## src/rtl/param_delay_line.sv

```systemverilog
// Programmable-length sample delay (1..DEPTH accepted samples) built on a circular buffer.
// Optional sample counter output is enabled by defining PARAM_DELAY_LINE_COUNT_EN.
module param_delay_line #(
   parameter int WIDTH = 8,
   parameter int DEPTH = 16,
   parameter int DW    = $clog2(DEPTH + 1)
) (
   input  logic             clk,
   input  logic             rst_n,
   input  logic [WIDTH-1:0] in_data,
   input  logic             in_valid,
   input  logic [DW-1:0]    cfg_delay,
   input  logic             cfg_load,
   output logic [WIDTH-1:0] out_data,
   output logic             out_valid,
   output logic             primed,
   output logic [DW-1:0]    delay_act
`ifdef PARAM_DELAY_LINE_COUNT_EN
   ,
   output logic [15:0]      smp_count
`endif
);

   localparam int AW = (DEPTH > 1) ? $clog2(DEPTH) : 1;

   typedef enum logic [1:0] {EMPTY, FILLING, PRIMED} state_t;

   function automatic logic [DW-1:0] clamp_delay(input logic [DW-1:0] d);
      if (d == '0)
         return DW'(1);
      else if (d > DW'(DEPTH))
         return DW'(DEPTH);
      else
         return d;
   endfunction

   logic [WIDTH-1:0] mem [DEPTH];

   state_t        state, state_n;
   logic [AW-1:0] wr_ptr, wr_ptr_inc, rd_ptr;
   logic [DW-1:0] fill, fill_inc, fill_n, delay_n;
   logic [DW:0]   wp_ext, rd_ext;
   logic          valid_n;

   // Tap address (wr_ptr - D) mod DEPTH, done with an explicit wrap so
   // non-power-of-two depths stay correct.
   always_comb begin
      wp_ext = (DW+1)'(wr_ptr);
      if (wp_ext >= {1'b0, delay_act})
         rd_ext = wp_ext - {1'b0, delay_act};
      else
         rd_ext = wp_ext + (DW+1)'(DEPTH) - {1'b0, delay_act};
      rd_ptr = AW'(rd_ext);
   end

   assign wr_ptr_inc = (wr_ptr == AW'(DEPTH - 1)) ? '0 : wr_ptr + AW'(1);
   assign fill_inc   = (fill == DW'(DEPTH)) ? fill : fill + DW'(1);

   // A reload restarts the fill; a sample accepted alongside it is sample 0.
   always_comb begin
      delay_n = delay_act;
      fill_n  = fill;
      state_n = state;
      valid_n = 1'b0;
      if (cfg_load) begin
         delay_n = clamp_delay(cfg_delay);
         if (in_valid) begin
            fill_n  = DW'(1);
            state_n = (delay_n == DW'(1)) ? PRIMED : FILLING;
         end else begin
            fill_n  = '0;
            state_n = EMPTY;
         end
      end else if (in_valid) begin
         valid_n = (fill >= delay_act);
         fill_n  = fill_inc;
         state_n = (fill_inc >= delay_act) ? PRIMED : FILLING;
      end
   end

   always_ff @(posedge clk or negedge rst_n) begin
      if (!rst_n) begin
         state     <= EMPTY;
         fill      <= '0;
         wr_ptr    <= '0;
         delay_act <= DW'(DEPTH);
         out_valid <= 1'b0;
         out_data  <= '0;
      end else begin
         state     <= state_n;
         fill      <= fill_n;
         delay_act <= delay_n;
         out_valid <= valid_n;
         out_data  <= valid_n ? mem[rd_ptr] : '0;
         if (in_valid)
            wr_ptr <= wr_ptr_inc;
      end
   end

   // Storage is never reset; out_data gating hides unwritten entries.
   always_ff @(posedge clk) begin
      if (in_valid)
         mem[wr_ptr] <= in_data;
   end

   assign primed = (state == PRIMED);

`ifdef PARAM_DELAY_LINE_COUNT_EN
   always_ff @(posedge clk or negedge rst_n) begin
      if (!rst_n)
         smp_count <= '0;
      else if (cfg_load)
         smp_count <= '0;
      else if (valid_n)
         smp_count <= smp_count + 16'd1;
   end
`else
   // No sample counter in this build.
`endif

endmodule

```

## config.mk

```make
export PLATFORM = ihp-sg13g2
export DESIGN_NAME = param_delay_line
export DESIGN_NICKNAME = d
export VERILOG_FILES = /design/src/rtl/param_delay_line.sv
export SDC_FILE = /design/constraint.sdc
export NUM_CORES = 1
export LEC_CHECK = 0
export BUFFER_PORTS_ARGS = -buffer_cell sg13g2_buf_2
export CORE_MARGIN = 25
export CORE_UTILIZATION = 50
export DETAILED_ROUTE_END_ITERATION = 12
export PLACE_DENSITY = 0.71
export SYNTH_ARGS = -nofsm -noshare
export SYNTH_HDL_FRONTEND = slang
export SYNTH_SLANG_ARGS = --single-unit
```

## constraint.sdc

```tcl
create_clock -name clk -period 1.4 [get_ports clk]
set_input_delay 0.07 -clock clk [delete_from_list [all_inputs] [get_ports clk]]
set_output_delay 0.07 -clock clk [all_outputs]
set_load 0.05 [all_outputs]
```

==> qor.yml, run 1 <==
dr_total_vias: 5828
cpMaxStageDelayCell: "dfrbpq_2"
critical_path.most_common_cell: "buf_2"
worst_setup_path_start_kind: "register"
failed_checks: "max-fanout violations, negative setup slack"
drive_above_1_share_pct: 14.6
clkLatencyLatePin_ps: 380
num_antenna_cells: 0
setup_ws_ps: -44.6
postSynthAreaPerCell_sq_um: 20.4
cts.htree.levels: 5
synth_cells: 707
cts_made_buffers: 49
post_synth_main_area_contributors: "dfrbpq_1, mux2_1, mux4_1"
crit-reg2reg-capture: "out_data[5]"
max_freq_mhz: 692
multiInputGateArea_sq_um: 6200
global_route.overflow_total: 0
well_tap_count: 0
wl_per_cell_um: 28.4
synth-seq-area-share_pct: 51.9
critical_path.startpoint: "delay_act[1]"
post_route_drc: 0
worst-r2r-cell-count: 9
worst_slack_placed_ps: -101
floorplan_row_count: 44
yosys-mux-area-fraction_pct: 22.3
route.detailed.vias_per_inst: 5.98
vdd_ir_drop_max_mv: 11.3
io_buffers: 31
endpoint: "out_data[5]"
static-leakage-power_nw: 781
grt_pass1_wl_um: 42700
dominant_combinational_cell_family_by_area_after_synthesis: "multiplexers"
tritoncts: "done"
post_synth_instance_area_sq_um: 14400
finalWeightedCongestion: 0.531
power_density_nw_per_um2: 1160
layoutNonFillerInstCount: 975
final.fill_count: 1312
post-place-cells: 891
synthSimpleGateAreaFrac_pct: 10.3
grt_pass1_vias: 6062
worst-slew-pin-transition_ps: 305
layout_worst_path_cycle_share_pct: 103
largest_net_degree_at_the_start_of_global_routing: 17
number_of_antenna_violations_at_the_first_check_in_global_routing: 0
worstSetupPathDepth: 9
post-dp-hpwl_um: 19900
hold-worst-slack_ps: 82.6
yosys.area.top_type_share_pct: 51.9
period_minus_slack_ps: 1440
element_type_at_the_critical_path_end: "register"
clkSlewWorstSetupHoldPaths_ps: 30
crit_chain: "nand2b_2, buf_1, a221oi_1, or3_1, buf_2, a21oi_2, buf_2, a22oi_1, and4_1"
ys_dominant_reg_cell: "dfrbpq_1"
post-synth-top-count-cell: "dfrbpq_1"
chipWidth_um: 220
yosys-top-cells-count: "dfrbpq_1, mux2_1, a21oi_1, buf_1, o21ai_1"
design.die.area_sq_um: 48400
result_of_the_run: "finished with violations"
synthesis.yosys.warnings: 1
synthXorXnorAreaFrac_pct: 1.71
die_y_um: 220
synth_unique_cells: 31
core_outline_area_sq_um: 28200
report.final.hold_viol_count: 0
layout.area.seq_sq_um: 7500
synth.ff_latch_count: 153
worstHoldPathType: "input port to register"
drt-initial-drc-count: 298
synth-compound-area-share_pct: 8.52
detail-route-antenna-nets: 0
max_stage_delay_ps: 190
top_level_ports: 32
detail_route.wirelength_um: 27700
fin_worst_skew_ps: 8.23
fin_nets: 986
required_time_reported_for_the_critical_path_endpoint_ps: 1650
timing.max_cap.violations: 0
synth_top_area_cell: "dfrbpq_1"
drv_slew: 0
path_max_fanout: 5
globalRouteTotalUtil_pct: 7.76
flow.area_growth_from_synthesis_pct: 24.5
clock_path_buffers: 3
holdPathStages: 3
drt_pre_antenna_iters: 4
worst-path-buf-inv: 3
cts.sink_count: 153
path_class: "register to register"
fanout_violations: 1
critical_path_arrival_ps: 1700
r2r_start: "delay_act[1]"
unrepaired_setup_endpoints_after_global_routing: "true"
root_buffer: "buf_8"
cp_top_family: "simple AND/OR/NAND/NOR gates"
initial_cell_density_of_the_core_pct: 51.3
rrSetupSlack_ps: -40
max-slew-margin-rel_pct: 87.8
finalSetupViolations: 8
sequential cells by signal (all words and copies together) (netlist names):
name / count
mem: 128
out_data: 8
delay_act: 5
fill: 5
wr_ptr: 4
state: 2
out_valid: 1
cell type report:
type                       instances  share of cell area, %
clock buffer                      50                   8.40
clock inverter                     7                  0.212
inverter                          11                  0.333
multi-input combinational        467                   34.5
sequential                       153                   41.7
tie                              128                   5.16
timing repair buffer             159                   9.71
power by group:
part           internal [mW]  switching [mW]  total, mW
sequential              8.44           0.701       9.14
combinational           3.92            2.88       6.80
clock                   3.41            1.53       4.94
stage by stage:
stage	area (sq um)	util, %	total power, mW	setup TNS [ps]
after global placement	16000	56.9	15.4	-287
after global routing	18000	63.8	21.8	-1090
after detailed placement	16000	56.9	15.7	-453
after floorplan	15400	-	14.0	-178
final	18000	63.8	20.9	-263
after CTS	18000	63.8	20.9	-51.5
how the worst min path moves through the flow:
stage | from | end
after floorplan | rst_n | delay_act[3]
after global placement | cfg_delay[3] | delay_act[3]
after detailed placement | rst_n | out_data[7]
after CTS | in_data[1] | mem[7][1]
after global routing | in_data[1] | mem[7][1]
final | in_data[1] | mem[7][1]
worst register-to-register path, stage by stage, from the launching register on:
cell      delay, ps
dfrbpq_2        190
nand2b_2        120
buf_1            80
a221oi_1        190
or3_1           160
buf_2            90
a21oi_2         130
buf_2           120
a22oi_1          80
and4_1          160
placed cells by master, fill, tap and decap left out, types with 7 or more instances in the layout:
master and instances:
dfrbpq_1 148, mux2_1 144, tiehi 128, buf_1 62, buf_2 56, a21oi_1 52, buf_8 47, o21ai_1 42
nand2b_1 39, nor2b_1 38, nor2_1 24, a22oi_1 20, inv_1 18, and2_1 17, buf_16 17, mux4_1 16
dlygate4sd3_1 16, xnor2_1 13, nand2_1 12, buf_4 11, nor3_1 8, and4_1 8, nand3_1 7
per-layer routing:
layer	up-vias	wire [um]	global-route usage [%]
Metal3	167	11900	12.1
Metal2	2629	14700	19.5
Metal5	-	15	0
Metal1	3030	-	-
Metal4	2	996	0.182
cells by family (layout without fill, tap and decap cells):
| family | Yosys count | count (layout) |
|---|---|---|
| simple gates | 164 | 164 |
| compound gates | 126 | 126 |
| xor+xnor | 17 | 17 |
| buf+inv | 86 | 227 |
| other cells | 1 | 128 |
| flops | 153 | 153 |
| mux | 160 | 160 |
repair_timing:
item	in CTS	in global routing
pin swaps	11	9
resized for setup	12	3
hold buffers	16	0
hold endpoints to repair	31	0
setup buffers	10	1
endpoints found under the setup margin	8	12
No activity file was read; power rests on OpenSTA's default activity.
==> inputs of run 2 (changes only) <==
- ABC_AREA: not set -> 1
==> qor.yml, run 2 <==
cts.sink_count: 153  # unchanged
tritoncts: "done"
drive_above_1_share_pct: 10.9  # -3.6 points
static-leakage-power_nw: 752  # -3.7%
wl_per_cell_um: 22.0  # -22%
result_of_the_run: "finished with violations"
synth_unique_cells: 27  # -13%
worst_slack_placed_ps: 25.5  # +127 ps
element_type_at_the_critical_path_end: "register"
fanout_violations: 1  # unchanged
cts.htree.levels: 5  # unchanged
io_buffers: 31  # unchanged
initial_cell_density_of_the_core_pct: 50.9  # -0.35 points
critical_path_arrival_ps: 1570  # -130 ps
worst-r2r-cell-count: 10  # +1
synth.ff_latch_count: 153  # unchanged
fin_nets: 1265  # +28%
detailed_place.area_sq_um: 15700  # -2.1%
post-dp-hpwl_um: 20000  # +0.69%
most-common-layout-cells: "nand2_1, dfrbpq_1, o21ai_1"
die_y_um: 219  # -0.59%
core_outline_area_sq_um: 27900  # -0.85%
yosys-top-cells-count: "nand2_1, dfrbpq_1, o21ai_1"
report.final.hold_viol_count: 0  # unchanged
rrSetupSlack_ps: 90  # +130 ps
total_power_mw: 19.8  # -5.2%
unrepaired_setup_endpoints_after_global_routing: "false"
failed_checks: "max-fanout violations"
finalSetupTns_ps: 0  # +263 ps
critical_path.most_common_cell: "nand2_1"
grt_pass1_vias: 6858  # +13%
max-slew-margin-rel_pct: 84.4  # -3.5 points
drv_slew: 0  # unchanged
clock_path_buffers: 3  # unchanged
finalSetupViolations: 0  # -8
route.detailed.vias_per_inst: 5.43  # -9.1%
power_density_nw_per_um2: 1120  # -3.6%
cpMaxStageDelayCell: "dfrbpq_2"
post_synth_main_area_contributors: "dfrbpq_1, nand2_1, o21ai_1"
design_area_sq_um: 17700  # -1.7%
globalRouteTotalUtil_pct: 7.80  # +0.042 points
grt.metal3_usage_pct: 13.0  # +0.91 points
biggestRegsByFlops: "mem x128, out_data x8"
layout_commonest_cell: "nand2_1"
worstHoldPathType: "input port to register"
timing.max_cap.violations: 0  # unchanged
root_buffer: "buf_8"
path_max_fanout: 8  # +3
number_of_antenna_violations_at_the_first_check_in_global_routing: 0  # unchanged
cts_made_buffers: 49  # unchanged
clkLatencyLatePin_ps: 370  # about the same
max_stage_delay_ps: 230  # +40 ps
synth_top_area_cell: "dfrbpq_1"
crit-reg2reg-capture: "out_data[5]"
well_tap_count: 0  # unchanged
top_register: "mem"
dr_total_vias: 6806  # +17%
setup_ws_ps: 89.5  # +134 ps
hold_start: "cfg_load"
num_antenna_cells: 0  # unchanged
global_route.overflow_total: 0  # unchanged
finalWeightedCongestion: 0.505  # -4.9%
largest_net_degree_at_the_start_of_global_routing: 17  # unchanged
max_ffs_per_register: 128  # unchanged
postSynthAreaPerCell_sq_um: 14.7  # -28%
vdd_ir_drop_max_mv: 37.2  # +230%
fin_worst_skew_ps: 5.46  # -2.77 ps
required_time_reported_for_the_critical_path_endpoint_ps: 1660  # about the same
post-synth-top-count-cell: "nand2_1"
design.die.area_sq_um: 47800  # -1.2%
post_synth_instance_area_sq_um: 14200  # -1.5%
flow.area_growth_from_synthesis_pct: 24.3
clkSlewWorstSetupHoldPaths_ps: 30  # about the same
detail-route-antenna-nets: 0  # unchanged
worst-slew-pin-transition_ps: 392  # +86.8 ps
holdPathStages: 4  # +1
chipWidth_um: 219  # -0.59%
path_class: "register to register"
period_minus_slack_ps: 1310  # -134 ps
floorplan_row_count: 44  # unchanged
top_level_ports: 32  # unchanged
routing_usage_on_metal4_pct: 0.110  # -0.072 points
detail_route.wirelength_um: 27600  # -0.24%
ys_dominant_reg_cell: "dfrbpq_1"
synth-seq-area-share_pct: 52.7  # +0.80 points
yosys.area.top_type_share_pct: 52.7  # +0.80 points
grt_pass1_wl_um: 43400  # +1.6%
layout_worst_path_cycle_share_pct: 93.6  # -9.6 points
grt.metal2_usage_pct: 18.6  # -0.90 points
holdPathEnd: "state[0]"
worst_setup_path_start_kind: "register"
r2r_start: "wr_ptr[0]"
drt_pre_antenna_iters: 4  # unchanged
synth_cells: 965  # +36%
post_route_drc: 0  # unchanged
globalRoute.busiestLayer: "Metal2"
max_freq_mhz: 763  # +10%
synthesis.yosys.warnings: 1  # unchanged
crit_chain: "xor2_1, buf_8, buf_1, nand2_1, nand2_1, nand2_1, nand3_1, nand3_1, nand2_1, nor2b_2"
drt-initial-drc-count: 360  # +21%
[run 2: cell types whose count changed after synthesis, sizes merged, moves of 27 or more]
cell and delta:
nand2 +369, nand3 +29, o21ai +90, a21oi -32, nor2b -27, inv +43
mux2 -144
[run 2: layer usage]
metal / part of all wire (%) / wire length [um]
Metal2: 51 / 14000
Metal3: 46 / 12700
Metal4: 3.1 / 847
Metal5: 0 / 0
[run 2: cells by family after synthesis]
logic type | synth area share, %
AND/OR/NAND/NOR | 28.2
AO/OA/AOI/OAI | 10.4
flip-flops | 52.7
buffers and inverters | 7.12
XOR/XNOR | 1.53
other | 0.0510
[run 2: how the worst max path moves through the flow]
stage / slack [ps] / start / end / cells past startpoint
after floorplan: 20 / delay_act[1] / out_data[5] / 9
after global routing: 2 / wr_ptr[0] / out_data[0] / 10
after detailed placement: 30 / wr_ptr[0] / out_data[6] / 11
after CTS: 10 / wr_ptr[0] / out_data[4] / 10
final: 90 / wr_ptr[0] / out_data[5] / 10
after global placement: 40 / wr_ptr[0] / out_data[5] / 10
[run 2: worst max-delay path, delay by kind of cell, from the launching register on]
family | cells | cell delay (ps)
and+or+nand+nor | 7 | 520
buffers and inverters | 2 | 280
DFF | 1 | 230
xor gates and xnor gates | 1 | 160
[run 2: area by class of cell]
cell class,instances,area (sq um)
Tie cell,128,929
Sequential cell,153,7500
Multi-Input combinational cell,699,5720
Timing Repair Buffer,163,1680
Inverter,54,312
Clock inverter,7,38.1
Fill cell,1445,10300
Clock buffer,49,1500
[run 2: timing repair]
item | CTS | global route
endpoints found under the setup margin | 0 | 30
setup buffers | 0 | 4
gates resized for setup | 0 | 7
hold buffers | 25 | 0
hold endpoints to repair | 24 | 0
[run 2: metrics by stage]
| step | hold WS, ps | utilization (%) | instances |
|---|---|---|---|
| floorplan | 167 | - | 1092 |
| global placement | 247 | 56.1 | 1169 |
| detailed placement | 249 | 56.1 | 1169 |
| CTS | 1.06 | 63.1 | 1250 |
| global route | 39.6 | 63.3 | 1253 |
| finish | 45.1 | 63.3 | 1253 |
[run 2: where the power goes]
part,switching [mW],internal [mW],total (mW)
sequential,0.609,8.42,9.03
clock,1.52,3.40,4.92
combinational,3.35,2.49,5.84
total,5.48,14.3,19.8
==> inputs of run 3 (changes only) <==
- BUFFER_PORTS_ARGS: -buffer_cell sg13g2_buf_2 -> not set
- DONT_BUFFER_PORTS: not set -> 1
- PLACE_DENSITY: 0.71 -> 0.69
==> qor.yml, run 3 (synthesis gave the netlist of run 2 again) <==
largest_net_degree_at_the_start_of_global_routing: 26  # +9
design.die.area_sq_um: 47800  # unchanged
detail-route-antenna-nets: 0  # unchanged
most-common-layout-cells: "nand2_1, dfrbpq_1, o21ai_1"
worst-r2r-cell-count: 11  # +1
element_type_at_the_critical_path_end: "register"
fanout_violations: 1  # unchanged
drv_slew: 0  # unchanged
grt_pass1_vias: 6697  # -2.3%
number_of_antenna_violations_at_the_first_check_in_global_routing: 0  # unchanged
wl_per_cell_um: 22.8  # +3.7%
worstHoldPathType: "input port to register"
design_area_sq_um: 17200  # -2.6%
grt_pass1_wl_um: 42900  # -1.3%
vdd_ir_drop_max_mv: 37.6  # +1.2%
well_tap_count: 0  # unchanged
fin_nets: 1227  # -3.0%
power_density_nw_per_um2: 1150  # +2.7%
io_buffers: 0  # -100%
drive_above_1_share_pct: 8.31  # -2.6 points
report.final.hold_viol_count: 0  # unchanged
critical_path.startpoint: "wr_ptr[0]"
chipWidth_um: 219  # unchanged
timing.max_cap.violations: 0  # unchanged
failed_checks: "max-fanout violations"
worst_setup_path_start_kind: "register"
flow.area_growth_from_synthesis_pct: 21.1
floorplan_row_count: 44  # unchanged
finalSetupViolations: 0  # unchanged
max_freq_mhz: 747  # -2.1%
hold_start: "in_data[4]"
finalWeightedCongestion: 0.527  # +4.4%
max-slew-margin-rel_pct: 81.9  # -2.5 points
cts.htree.levels: 5  # unchanged
initial_cell_density_of_the_core_pct: 50.9  # unchanged
dr_total_vias: 6600  # -3.0%
top_register: "mem"
detailed_place.area_sq_um: 15300  # -2.7%
crit_chain: "buf_2, inv_8, nand2_2, a21oi_2, xor2_1, buf_2, buf_1, nand3_1, nand3_1, nand2_1, nor2b_1"
result_of_the_run: "finished with violations"
detail_route.wirelength_um: 27700  # +0.54%
globalRouteTotalUtil_pct: 7.76  # -0.038 points
biggestRegsByFlops: "mem x128, out_data x8"
cp_top_family: "buffers and inverters"
post_route_drc: 0  # unchanged
path_class: "register to register"
period_minus_slack_ps: 1340  # +27.8 ps
fin_worst_skew_ps: 4.62  # -0.841 ps
clock_path_buffers: 3  # unchanged
global_route.overflow_total: 0  # unchanged
num_antenna_cells: 0  # unchanged
cts.sink_count: 153  # unchanged
r2r_start: "wr_ptr[0]"
clkSlewWorstSetupHoldPaths_ps: 30  # about the same
crit-reg2reg-capture: "out_data[4]"
cpMaxStageDelayCell: "dfrbpq_2"
critical_path_arrival_ps: 1580  # about the same
drt-initial-drc-count: 318  # -12%
top_level_ports: 32  # unchanged
layout_commonest_cell: "nand2_1"
drt_pre_antenna_iters: 4  # unchanged
clkLatencyLatePin_ps: 370  # about the same
total_power_mw: 19.8  # about the same
die_y_um: 219  # unchanged
rrSetupSlack_ps: 60  # -30 ps
cts_made_buffers: 49  # unchanged
max_ffs_per_register: 128  # unchanged
worst-path-buf-inv: 4  # +2
post-dp-hpwl_um: 20600  # +2.7%
root_buffer: "buf_8"
core_outline_area_sq_um: 27900  # unchanged
path_max_fanout: 6  # -2
max_stage_delay_ps: 210  # -20 ps
holdPathStages: 2  # -2
holdPathEnd: "mem[10][4]"
route.detailed.vias_per_inst: 5.43  # about the same
hold-worst-slack_ps: 2.71  # -42.4 ps
static-leakage-power_nw: 776  # +3.2%
worst-slew-pin-transition_ps: 454  # +62.6 ps
required_time_reported_for_the_critical_path_endpoint_ps: 1640  # -20 ps
layout_worst_path_cycle_share_pct: 95.6  # +2.0 points
tritoncts: "done"
setup_ws_ps: 61.7  # -27.8 ps
worst_slack_placed_ps: -42.6  # -68.1 ps
[run 3: cell types whose count changed in the layout (fill, tap and decap cells not counted), sizes merged]
cell and delta:
dlygate4sd3 -8, buf -30
[run 3: metal layers]
metal	share of wire [%]	vias to the layer above	wire [um]	global-route usage (%)
Metal1	-	3536	-	-
Metal2	52	2949	14300	18.7
Metal3	45	115	12500	12.8
Metal4	3.2	0	889	0.184
Metal5	0	-	0	0
[run 3: worst max-delay path by stage]
stage               slack [ps]  depth (start not counted)          end
global placement           -40                         10  out_data[1]
floorplan                   20                          9  out_data[5]
global route               -30                         11  out_data[4]
detailed placement         -40                         10  out_data[5]
CTS                        0.5                         10  out_data[5]
finish                      60                         11  out_data[4]
[run 3: layout make-up]
class | instances | area [sq um]
clock inverter | 7 | 38.1
sequential | 153 | 7500
multi-input combinational | 699 | 5720
inverter | 54 | 312
fill | 1473 | 10700
tie | 128 | 929
clock buffer | 49 | 1500
timing repair buffer | 125 | 1220
[run 3: worst register-to-register path, delay by kind of cell (launching register included)]
kind	cells	stage delay [ps]
AO/OA/AOI/OAI	1	110
XOR/XNOR	1	140
buffers and inverters	4	400
flip-flops	1	210
AND/OR/NAND/NOR	5	370
[run 3: power breakdown]
part | internal (mW) | switching (mW)
logic | 2.46 | 3.35
clock network | 3.40 | 1.49
registers | 8.42 | 0.663
total | 14.3 | 5.50
[run 3: per-stage QoR]
step / TNS [ps] / cells / util [%]
after floorplan: 0 / 1092 / -
after global placement: -97.2 / 1132 / 54.6
after detailed placement: -166 / 1132 / 54.6
after CTS: 0 / 1205 / 61.1
after global routing: -79.1 / 1215 / 61.6
final: 0 / 1215 / 61.6
[run 3: repair_timing]
item / in CTS / in global routing
hold buffers: 17 / 0
endpoints found under the hold margin: 66 / 0
endpoints found under the setup margin: 10 / 32
gates resized for setup: 3 / 12
setup buffers: 0 / 6
pin swaps: 1 / 6
